**config.mk**
```make
export PLATFORM = ihp-sg13g2
export DESIGN_NAME = arraymult_ctrl
export DESIGN_NICKNAME = d
export VERILOG_FILES = /design/src/rtl/arraymult_pkg.sv /design/src/rtl/arraymult_cnt.sv /design/src/rtl/arraymult_ctrl.sv
export SDC_FILE = /design/constraint.sdc
export NUM_CORES = 1
export LEC_CHECK = 0
export CORE_MARGIN = 20
export CORE_UTILIZATION = 25
export CTS_BUF_LIST = sg13g2_buf_8
export DETAILED_ROUTE_END_ITERATION = 16
export DONT_BUFFER_PORTS = 1
export GPL_TIMING_DRIVEN = 1
export PLACE_DENSITY = 0.5
export SYNTH_ARGS = -nofsm -noshare
export SYNTH_HDL_FRONTEND = slang
export SYNTH_SLANG_ARGS = --single-unit
export TNS_END_PERCENT = 1
```
**constraint.sdc**
```tcl
create_clock -name clk -period 1.8 [get_ports clk]
set_input_delay 0.36 -clock clk [delete_from_list [all_inputs] [get_ports clk]]
set_output_delay 0.36 -clock clk [all_outputs]
set_load 0.05 [all_outputs]
```
**src/rtl/arraymult_pkg.sv**
```systemverilog
// Shared types and default sizing for the systolic array-multiply controller.
// Output handshake is enabled by defining ARRAYMULT_OUT_HS_EN.
package arraymult_pkg;

    typedef enum logic [1:0] {
        S_INPUT   = 2'd0,
        S_COMPUTE = 2'd1,
        S_OUTPUT  = 2'd2,
        S_DONE    = 2'd3
    } state_t;

    // Counter width that never collapses to zero bits
    function automatic int wof(input int x);
        return (x <= 1) ? 1 : $clog2(x);
    endfunction

    localparam int N_DEF      = 3;
    localparam int ACC_W_DEF  = 16;
    localparam int NN_DEF     = N_DEF * N_DEF;
    localparam int BYTES_DEF  = ACC_W_DEF / 8;
    localparam int STEPS_DEF  = 3 * N_DEF - 2;
    localparam int ADDR_W_DEF = wof(NN_DEF);
    localparam int STEP_W_DEF = wof(STEPS_DEF);
    localparam int BYTE_W_DEF = wof(BYTES_DEF);

endpackage

```
**src/rtl/arraymult_cnt.sv**
```systemverilog
// Enabled wrap-around counter 0..MAX with terminal-count flag.
// Shared by the load, feed and output sequencing.
module arraymult_cnt
    import arraymult_pkg::*;
#(
    parameter int MAX = 1,
    parameter int W   = 1
) (
    input  logic         clk,
    input  logic         rst_n,
    input  logic         en,
    output logic [W-1:0] count,
    output logic         tc
);

    assign tc = (count == W'(MAX));

    always_ff @(posedge clk or negedge rst_n) begin
        if (!rst_n) begin
            count <= '0;
        end else if (en) begin
            count <= tc ? '0 : count + 1'b1;
        end
    end

endmodule

```
**src/rtl/arraymult_ctrl.sv**
```systemverilog
// Sequencer for an NxN systolic multiplier: operand load, skewed feed, byte output.
// ARRAYMULT_OUT_HS_EN makes the output stream honour out_ready.
module arraymult_ctrl
    import arraymult_pkg::*;
#(
    parameter int N     = N_DEF,
    parameter int ACC_W = ACC_W_DEF
) (
    input  logic                       clk,
    input  logic                       rst_n,
    input  logic                       ena,
    input  logic                       in_valid,
    input  logic                       restart,
    input  logic                       out_ready,
    output logic                       buf_we,
    output logic                       buf_sel,
    output logic [wof(N*N)-1:0]        buf_addr,
    output logic                       array_clr,
    output logic                       array_en,
    output logic [wof(3*N-2)-1:0]      feed_step,
    output logic [wof(N*N)-1:0]        res_addr,
    output logic [wof(ACC_W/8)-1:0]    res_byte,
    output logic                       out_valid,
    output logic [1:0]                 state,
    output logic                       done
);

    localparam int NN = N * N;
    localparam int NB = ACC_W / 8;
    localparam int AW = wof(NN);
    localparam int SW = wof(3 * N - 2);
    localparam int BW = wof(NB);
    localparam int LW = wof(2 * NN);

    state_t st;

    logic [LW-1:0] ld_cnt;
    logic [LW-1:0] ld_off;
    logic          ld_tc;
    logic          fd_tc;
    logic          by_tc;
    logic          ad_tc;
    logic          xfer;
    logic          last;

    assign buf_we = (st == S_INPUT) & in_valid & ena;

`ifdef ARRAYMULT_OUT_HS_EN
    assign xfer = (st == S_OUTPUT) & out_ready & ena;
`else
    logic unused_rdy;
    assign unused_rdy = out_ready;
    assign xfer       = (st == S_OUTPUT) & ena;
`endif

    assign last = xfer & by_tc & ad_tc;

    arraymult_cnt #(.MAX(2 * NN - 1), .W(LW)) u_ld (
        .clk   (clk),
        .rst_n (rst_n),
        .en    (buf_we),
        .count (ld_cnt),
        .tc    (ld_tc)
    );

    arraymult_cnt #(.MAX(3 * N - 3), .W(SW)) u_fd (
        .clk   (clk),
        .rst_n (rst_n),
        .en    (ena & (st == S_COMPUTE)),
        .count (feed_step),
        .tc    (fd_tc)
    );

    // Byte index runs fastest; result address steps on each byte wrap
    arraymult_cnt #(.MAX(NB - 1), .W(BW)) u_by (
        .clk   (clk),
        .rst_n (rst_n),
        .en    (xfer),
        .count (res_byte),
        .tc    (by_tc)
    );

    arraymult_cnt #(.MAX(NN - 1), .W(AW)) u_ad (
        .clk   (clk),
        .rst_n (rst_n),
        .en    (xfer & by_tc),
        .count (res_addr),
        .tc    (ad_tc)
    );

    assign buf_sel  = (ld_cnt >= LW'(NN));
    assign ld_off   = buf_sel ? ld_cnt - LW'(NN) : ld_cnt;
    assign buf_addr = AW'(ld_off);

    assign array_en  = (st == S_COMPUTE);
    assign array_clr = array_en & (feed_step == '0);
    assign out_valid = (st == S_OUTPUT);
    assign done      = (st == S_DONE);
    assign state     = st;

    always_ff @(posedge clk or negedge rst_n) begin
        if (!rst_n) begin
            st <= S_INPUT;
        end else if (ena) begin
            unique case (1'b1)
                st == S_INPUT:   if (in_valid && ld_tc) st <= S_COMPUTE;
                st == S_COMPUTE: if (fd_tc) st <= S_OUTPUT;
                st == S_OUTPUT:  if (last) st <= S_DONE;
                st == S_DONE:    if (restart) st <= S_INPUT;
                default:         st <= S_INPUT;
            endcase
        end
    end

endmodule

```
==> results.yml, run 1 <==
floorplan:
  dieHeight_um: 119
  die_w_um: 119
  n_tap_cell: 0
  start_util_pct: 26.2
  row_count: 20
  num_io_pins: 26
  die-area_um2: 14100
  core_area_um2: 5910
power:
  switchingPower_mw: 0.630
  powerDensity_nw_per_um2: 930
  cellInternalPower_mw: 0.970
  combPwrFrac_pct: 33.6
  ir_drop_mv: 3.19
  p_leak_nw: 267
  pwr-share-clk_pct: 18.5
  swShare_pct: 39.4
  power_frac_seq_pct: 47.9
final_layout:
  fin_nets: 118
  drive_gt1_share_pct: 9.01
  nFillCells: 408
  syn2layout_area_growth_pct: 11.0
  seqCellArea_um2: 735
  stdcell_count: 111
  diodes: 0
  multiInputGateArea_um2: 755
route:
  wl_metal2_um: 1700
  wl_metal4_um: 46
  drt-pass1-iter-count: 4
  vias: 692
  final_antenna_net_count: 0
  drt_iter0_drc: 49
  via_per_inst: 6.23
  wl_per_cell_um: 24.9
  drc: 0
  routed_wl_um: 2760
  dr_wl_metal3_um: 1010
setup_path:
  required_ns: 1.44
  crit_slowest_cell: "dfrbpq_1"
  critical_path_class: "reg -> out"
  crit_start: "u_ld.count[0]"
  reg2reg_from: "state[1]"
  end_kind: "output port"
  critical_path.top_delay_family: "simple AND/OR/NAND/NOR gates"
  worst_setup_path_start_kind: "flip-flop"
  worstPathArrival_ns: 1.12
  critical-path-max-stage-delay_ns: 0.25
  critPathMaxFanout: 8
  path_buf_inv: 1
  crit_chain: "or2_2, or2_1, a21o_1, xor2_1, buf_1"
yosys:
  synth_warnings: 1
  synth_cells: 97
  syn-num-nets: 103
  synth.cell_area_um2: 1550
  seq_area_frac_synth_pct: 47.4
  synth_area_per_cell_um2: 16.0
  synth_seq_cells: 15
  synth.distinct_cells: 27
global_routing:
  grt_max_degree: 16
  antenna_found_initial: 0
  grt_overflow: 0
  first_global_vias: 653
  grt_pass1_wl_um: 4400
  track_usage_pct: 2.90
clock_tree:
  cts_max_level: 2
  ctsResizeCount: 0
  ctsHoldBuffers: 0
  clock_latency_ns: 0.13
  clk_pin_slew_ns: 0.02
  clock_path_buffers: 2
  clock-sinks: 15
  cts_setup_buffers: 0
  numCtsBuffers: 5
  tritoncts: "done"
  clock_tree.root_cell: "buf_8"
worst_hold_path:
  hold_class: "in -> async"
placed_design:
  place_congestion: 0.469
  dp_cells: 105
  hpwl_um: 2170
  portBuffers: 0
timing:
  drv_slew: 0
  max_clock_freq_ghz: 0.677
  worst_pin_slew_ns: 0.339
  rsz0062_at_grt: "false"
  maxSlewHeadroom_pct: 86.5
  period_share_pct: 82.1
  hold_viol_final: 0
  setup_viol_count_final: 0
  setup_tns_ns: 0
  drv_fanout: 0
  clock_skew_ns: 0.00232
  fin_crit_ns: 1.48
run:
  max_cap_viol_count: 0
run_status:
  status: "complete, no violations"
cell families (layout without fill, tap and decap cells):
group	after synthesis	count (layout)	share of synthesized area, %
AO/OA/AOI/OAI	18	18	11.4
XOR/XNOR	8	8	7.49
buffers and inverters	7	21	3.86
flip-flops	15	15	47.4
AND/OR/NAND/NOR	49	49	29.9
layout make-up:
class	instances	share of cell area (%)
Clock buffer	5	6.86
Sequential cell	15	42.7
Inverter	5	1.58
Timing Repair Buffer	10	4.64
Clock inverter	1	0.316
Multi-Input combinational cell	75	43.9
per-stage QoR:
| step | power, mW | hold slack (ns) | instance area (um^2) | setup WS [ns] | util (%) |
|---|---|---|---|---|---|
| after floorplan | 1.21 | 0.307 | 1550 | 0.108 | - |
| after global placement | 1.31 | 0.342 | 1600 | 0.491 | 27.0 |
| after detailed placement | 1.32 | 0.346 | 1600 | 0.456 | 27.0 |
| after CTS | 1.62 | 0.321 | 1720 | 0.311 | 29.1 |
| after global routing | 1.69 | 0.319 | 1720 | 0.252 | 29.1 |
| final | 1.60 | 0.321 | 1720 | 0.322 | 29.1 |
flip-flops by register name, summed over array words and instances, names as in the netlist:
register	cells
u_fd.count	3
u_by.count	1
u_ld.count	5
u_ad.count	4
state	2
synthesized netlist by cell type:
cell / number / area share, %
nor2b_2: 2 / 1.6
inv_1: 5 / 1.8
dfrbpq_1: 15 / 47
or2_2: 1 / 0.70
a21o_1: 2 / 1.6
xnor2_1: 4 / 3.7
and2_1: 6 / 3.5
or2_1: 1 / 0.59
buf_8: 1 / 1.5
a21oi_1: 3 / 1.8
nor4_2: 1 / 1.4
nand3b_1: 1 / 0.82
nand4_1: 4 / 2.8
nand2_1: 9 / 4.2
nor2_1: 8 / 3.7
or4_1: 1 / 0.94
nand3_1: 5 / 2.9
xor2_1: 4 / 3.7
and4_1: 1 / 0.94
a221oi_1: 1 / 0.94
nand2b_1: 3 / 1.8
nor3_1: 2 / 1.2
nor2b_1: 2 / 1.2
and3_1: 1 / 0.82
buf_2: 1 / 0.59
nor4_1: 1 / 0.70
o21ai_1: 12 / 7.0
power by group through the flow:
stage / Combinational [mW] / Clock [mW] / Sequential [mW]
finish: 0.537 / 0.296 / 0.767
detailed placement: 0.542 / 0 / 0.774
global route: 0.582 / 0.322 / 0.785
global placement: 0.538 / 0 / 0.773
floorplan: 0.457 / 0 / 0.750
CTS: 0.545 / 0.305 / 0.771
worst paths after layout:
check | to | slack (ns) | cells after the start
max | buf_addr[0] | 0.32 | 5
min | u_fd.count[2] | 0.32 | 0
max reg2reg | u_ld.count[4] | 0.61 | 4
min reg2reg | u_ld.count[3] | 0.35 | 1
max in group asynchronous | u_ld.count[3] | 1.45 | 0
min in group clk | u_by.count | 0.34 | 2
worst reg2reg max path, stage by stage (launching register included):
cell	delay (ns)
dfrbpq_1	0.34
nor2b_2	0.12
and2_1	0.30
nand3_1	0.14
a221oi_1	0.15
metal layers:
layer / GRT usage [%] / part of all wire (%) / vias up
Metal5: 0 / 0 / -
Metal3: 4.03 / 37 / 10
Metal2: 8.11 / 62 / 306
Metal1: - / - / 376
Metal4: 0 / 1.7 / 0
cell usage in the layout (no fill, tap or decap), types with 2 or more instances in the layout:
| cell type | count |
|---|---|
| nor2_1 | 8 |
| dfrbpq_1 | 15 |
| o21ai_1 | 12 |
| xor2_1 | 4 |
| buf_8 | 5 |
| nor2b_1 | 2 |
| nand2b_1 | 3 |
| xnor2_1 | 4 |
| nand4_1 | 4 |
| a21o_1 | 2 |
| nand3_1 | 5 |
| nor3_1 | 2 |
| nor2b_2 | 2 |
| inv_1 | 6 |
| buf_1 | 9 |
| and2_1 | 6 |
| nand2_1 | 9 |
| a21oi_1 | 3 |
No activity file was read; power rests on OpenSTA's default activity.
==> run 2: changes to the inputs <==
--- a/config.mk
+++ b/config.mk
@@ -11,7 +11,7 @@
 export DETAILED_ROUTE_END_ITERATION = 16
 export DONT_BUFFER_PORTS = 1
 export GPL_TIMING_DRIVEN = 1
-export PLACE_DENSITY = 0.5
+export PLACE_DENSITY = 0.51
 export SYNTH_ARGS = -nofsm -noshare
 export SYNTH_HDL_FRONTEND = slang
 export SYNTH_SLANG_ARGS = --single-unit
==> constraint.sdc (replaced) <==
create_clock -name clk -period 1.3 [get_ports clk]
set_input_delay 0.26 -clock clk [delete_from_list [all_inputs] [get_ports clk]]
set_output_delay 0.26 -clock clk [all_outputs]
set_load 0.05 [all_outputs]
==> run 2 against run 1 <==
Compared with the run above: die area unchanged; critical path depth is the same; sequential cell count unchanged; clock power increased by 41%; sequential power grew 21%; largest power group is now combinational logic; highest routed layer unchanged.
==> results.yml, run 2 (same netlist as run 1, synthesis figures left out) <==
worst_hold_path:
  hold_class: "in -> async"
route:
  vias: 773
  wl_metal2_um: 1580
  routed.top_layer: "Metal4"
  final_antenna_net_count: 0
  via_per_inst: 6.28
  dr_wl_metal3_um: 1470
  wl_per_cell_um: 24.9
  drt_iter0_drc: 33
  wl_metal4_um: 16
  drc: 0
  drt-pass1-iter-count: 4
  routed_wl_um: 3060
global_routing:
  grt_max_degree: 16
  track_usage_pct: 3.24
  first_global_vias: 761
  antenna_found_initial: 0
  grt_pass1_wl_um: 4900
  grt_overflow: 0
timing:
  max_clock_freq_ghz: 0.825
  setup_slack_ns: 0.0885
  drv_fanout: 0
  fin_crit_ns: 1.21
  clock_skew_ns: 0.000341
  setup_viol_count_final: 0
  setup_tns_ns: 0
  period_share_pct: 93.2
  rsz0062_at_grt: "false"
  worst_pin_slew_ns: 0.261
  hold_viol_final: 0
  drv_slew: 0
  whs_ns: 0.219
  maxSlewHeadroom_pct: 89.6
power:
  pwr-share-clk_pct: 17.5
  switchingPower_mw: 0.928
  p_leak_nw: 260
  cellInternalPower_mw: 1.45
  powerDensity_nw_per_um2: 1290
  ir_drop_mv: 6.53
  p_total_mw: 2.38
  combPwrFrac_pct: 43.4
  swShare_pct: 39.0
  power_frac_seq_pct: 39.2
run_status:
  status: "complete, no violations"
final_layout:
  stdcell_count: 123
  post-route-util_pct: 31.2
  fin_nets: 130
  final_common_cell: "buf_1"
  diodes: 0
  drive_gt1_share_pct: 12.2
  largest_register: "u_ld.count"
  largest_reg_flops: 5
  final_area_um2: 1840
  largestRegisters: "u_ld.count x5, u_ad.count x4, u_fd.count x3"
  syn2layout_area_growth_pct: 19.0
  final_cell_mix: "buf_1, dfrbpq_1, o21ai_1, nand2_1"
floorplan:
  num_io_pins: 26
  row_count: 20
  n_tap_cell: 0
  die-area_um2: 14100
  die_w_um: 119
  dieHeight_um: 119
  core_area_um2: 5910
  start_util_pct: 26.2
setup_path:
  crit_start: "u_ld.count[0]"
  critical_path_class: "reg -> out"
  critPathMaxFanout: 4
  required_ns: 1.04
  reg2reg_from: "state[1]"
  worstPathArrival_ns: 0.95
  worst_setup_path_start_kind: "flip-flop"
  end_kind: "output port"
clock_tree:
  cts_max_level: 2
  tritoncts: "done"
  clock_latency_ns: 0.14
  clock_tree.root_cell: "buf_8"
  clock-sinks: 15
  clock_path_buffers: 2
  ctsHoldBuffers: 0
  numCtsBuffers: 5
  clk_pin_slew_ns: 0.02
  ctsResizeCount: 0
  cts_setup_buffers: 0
run:
  max_cap_viol_count: 0
placed_design:
  portBuffers: 0
  hpwl_um: 2350
  placed_cell_area_um2: 1720
  place_ws_ns: 0.242
  dp_cells: 117
  place_congestion: 0.502
==> run 2: final timing paths <==
kind	endpoint	slack (ns)	cells past startpoint
max reg2reg	u_ad.count[3]	0.29	4
max in group asynchronous	u_ld.count[3]	1.06	0
max	buf_addr[0]	0.09	5
min	u_fd.count[2]	0.22	0
min reg2reg	u_ad.count[2]	0.33	1
min in group clk	u_fd.count[1]	0.24	2
==> run 2: power by group through the flow <==
stage / Clock, mW / Combinational, mW / Sequential, mW
floorplan: 0 / 0.643 / 1.04
global placement: 0 / 1.02 / 0.932
detailed placement: 0 / 1.04 / 0.936
CTS: 0.423 / 1.04 / 0.934
global route: 0.440 / 1.10 / 0.951
finish: 0.416 / 1.03 / 0.931
==> run 2: metal layers <==
metal   GRT usage [%]  vias to the layer above
Metal1              -                      399
Metal2           7.67                      361
Metal3           5.56                       13
Metal4              0                        0
Metal5              0                        -
==> run 2: worst max-delay path, cell delays in order (launching register included) <==
cell and delay (ns):
dfrbpq_1 0.17, or2_2 0.15, or2_1 0.12, a21o_1 0.13, xor2_1 0.11, buf_8 0.12
==> run 2: area by class of cell <==
class | count | area [um^2]
fillers | 408 | 4070
multi-input cells | 75 | 762
flip-flops and latches | 15 | 735
repair buffers | 22 | 196
clock buffers | 5 | 118
inverters | 5 | 27.2
clock inverters | 1 | 5.44
==> run 3: changes to the inputs <==
--- a/config.mk
+++ b/config.mk
@@ -5,13 +5,13 @@
 export SDC_FILE = /design/constraint.sdc
 export NUM_CORES = 1
 export LEC_CHECK = 0
-export CORE_MARGIN = 20
-export CORE_UTILIZATION = 25
+export CORE_AREA = 20 20 83 86
 export CTS_BUF_LIST = sg13g2_buf_8
 export DETAILED_ROUTE_END_ITERATION = 16
+export DIE_AREA = 0 0 103 106
 export DONT_BUFFER_PORTS = 1
 export GPL_TIMING_DRIVEN = 1
-export PLACE_DENSITY = 0.51
+export PLACE_DENSITY = 0.69
 export SYNTH_ARGS = -nofsm -noshare
 export SYNTH_HDL_FRONTEND = slang
 export SYNTH_SLANG_ARGS = --single-unit
==> run 3 against run 2 <==
Compared with the run above: combinational power hardly changed; core utilization is 17 points higher; wire length hardly changed; first-iteration DRC count is 18% higher; design area is 0.69% lower; hold slack worse by 0.0023 ns; setup slack worse by 0.035 ns; die area is 23% lower; register-to-register slack better by 0.02 ns.
==> results.yml, run 3 (same netlist as run 1, synthesis figures left out) <==
floorplan:
  num_io_pins: 26
  die-area_um2: 10900
  start_util_pct: 41.1
  n_tap_cell: 0
  dieHeight_um: 106
  die_w_um: 103
  row_count: 16
  core_area_um2: 3770
route:
  routed_wl_um: 3060
  wl_metal2_um: 1770
  drt_iter0_drc: 39
  dr_wl_metal3_um: 1220
  via_per_inst: 6.23
  wl_metal4_um: 53
  wl_per_cell_um: 25.3
  drt-pass1-iter-count: 4
  vias: 754
  drc: 0
  final_antenna_net_count: 0
final_layout:
  syn2layout_area_growth_pct: 18.1
  fin_nets: 128
  largest_reg_flops: 5
  final_common_cell: "buf_1"
  diodes: 0
  drive_gt1_share_pct: 13.2
  largest_register: "u_ld.count"
  largestRegisters: "u_ld.count x5, u_ad.count x4, u_fd.count x3"
  stdcell_count: 121
  final_cell_mix: "buf_1, dfrbpq_1, o21ai_1, nand2_1"
timing:
  setup_slack_ns: 0.0539
  worst_pin_slew_ns: 0.313
  maxSlewHeadroom_pct: 87.5
  fin_crit_ns: 1.25
  period_share_pct: 95.9
  rsz0062_at_grt: "false"
  drv_slew: 0
  hold_viol_final: 0
  setup_viol_count_final: 0
  setup_tns_ns: 0
  whs_ns: 0.217
  max_clock_freq_ghz: 0.803
  drv_fanout: 0
  clock_skew_ns: 0.00284
power:
  cellInternalPower_mw: 1.45
  combPwrFrac_pct: 43.1
  swShare_pct: 39.0
  pwr-share-clk_pct: 17.9
  power_frac_seq_pct: 39.0
  p_total_mw: 2.38
  switchingPower_mw: 0.928
  p_leak_nw: 130
  ir_drop_mv: 19.4
  powerDensity_nw_per_um2: 1300
global_routing:
  metal2_usage_pct: 12.0
  grt_overflow: 0
  use_metal4_pct: 0
  antenna_found_initial: 0
  first_global_vias: 753
  top_usage_layer: "Metal2"
  grt_pass1_wl_um: 4930
  track_usage_pct: 4.33
  grt_max_degree: 16
  metal3_usage_pct: 6.16
clock_tree:
  numCtsBuffers: 5
  cts_max_level: 2
  clk_pin_slew_ns: 0.03
  clock_path_buffers: 2
  clock_latency_ns: 0.14
  clock_tree.root_cell: "buf_8"
  clock-sinks: 15
  tritoncts: "done"
setup_path:
  end_kind: "output port"
  required_ns: 1.04
  reg2reg_from: "state[1]"
  rr_worst_depth: 4
  critPathMaxFanout: 7
  crit_start: "u_ld.count[1]"
  r2r_slack_ns: 0.31
  reg2reg_to: "state[0]"
  critical_path_class: "reg -> out"
  worstPathArrival_ns: 0.99
  worst_setup_path_start_kind: "flip-flop"
placed_design:
  place_ws_ns: 0.174
  portBuffers: 0
  place_congestion: 0.519
  dp_cells: 115
  hpwl_um: 2220
run:
  max_cap_viol_count: 0
worst_hold_path:
  hold_class: "in -> async"
run_status:
  status: "complete, no violations"
==> run 3: worst max path at each step <==
stage	endpoint	slack [ns]	cells past startpoint
2_1_floorplan	buf_addr[0]	-0.10	5
3_3_place_gp	buf_addr[0]	0.21	5
3_5_place_dp	buf_addr[0]	0.17	5
4_1_cts	buf_addr[0]	0.03	5
5_1_grt	buf_addr[0]	0.02	5
6_report	buf_addr[0]	0.05	5
==> run 3: per-stage QoR <==
step	cell area, um^2	util, %
finish	1830	48.5
global route	1830	48.5
CTS	1830	48.5
detailed placement	1710	45.2
global placement	1710	45.2
floorplan	1560	-
==> run 3: metal layers <==
layer	vias up	part of all wire (%)
Metal1	392	-
Metal2	348	58
Metal3	12	40
Metal4	2	1.7
Metal5	-	0.52
==> run 3: layout make-up <==
type / count / area (um^2)
Inverter: 5 / 27.2
Sequential cell: 15 / 737
Clock inverter: 1 / 5.44
Clock buffer: 5 / 118
Multi-Input combinational cell: 75 / 762
Fill cell: 230 / 1940
Timing Repair Buffer: 20 / 181
==> run 3: critical path: stages, from the launching register on <==
cell	delay, ns
dfrbpq_2	0.20
or2_2	0.16
or2_1	0.12
a21o_1	0.13
xor2_1	0.11
buf_8	0.12
==> run 3: timing repair <==
item | in CTS | in global routing
setup buffers | 0 | 0
hold buffers | 0 | 0
endpoints found under the setup margin | 0 | 1
gates resized for setup | 0 | 1
==> run 3: power by group through the flow <==
| stage | Clock [mW] | Combinational, mW | Sequential, mW |
|---|---|---|---|
| final | 0.425 | 1.03 | 0.927 |
| after global routing | 0.453 | 1.10 | 0.946 |
| after floorplan | 0 | 0.643 | 1.04 |
| after detailed placement | 0 | 1.03 | 0.927 |
| after global placement | 0 | 1.02 | 0.921 |
| after CTS | 0.431 | 1.04 | 0.922 |
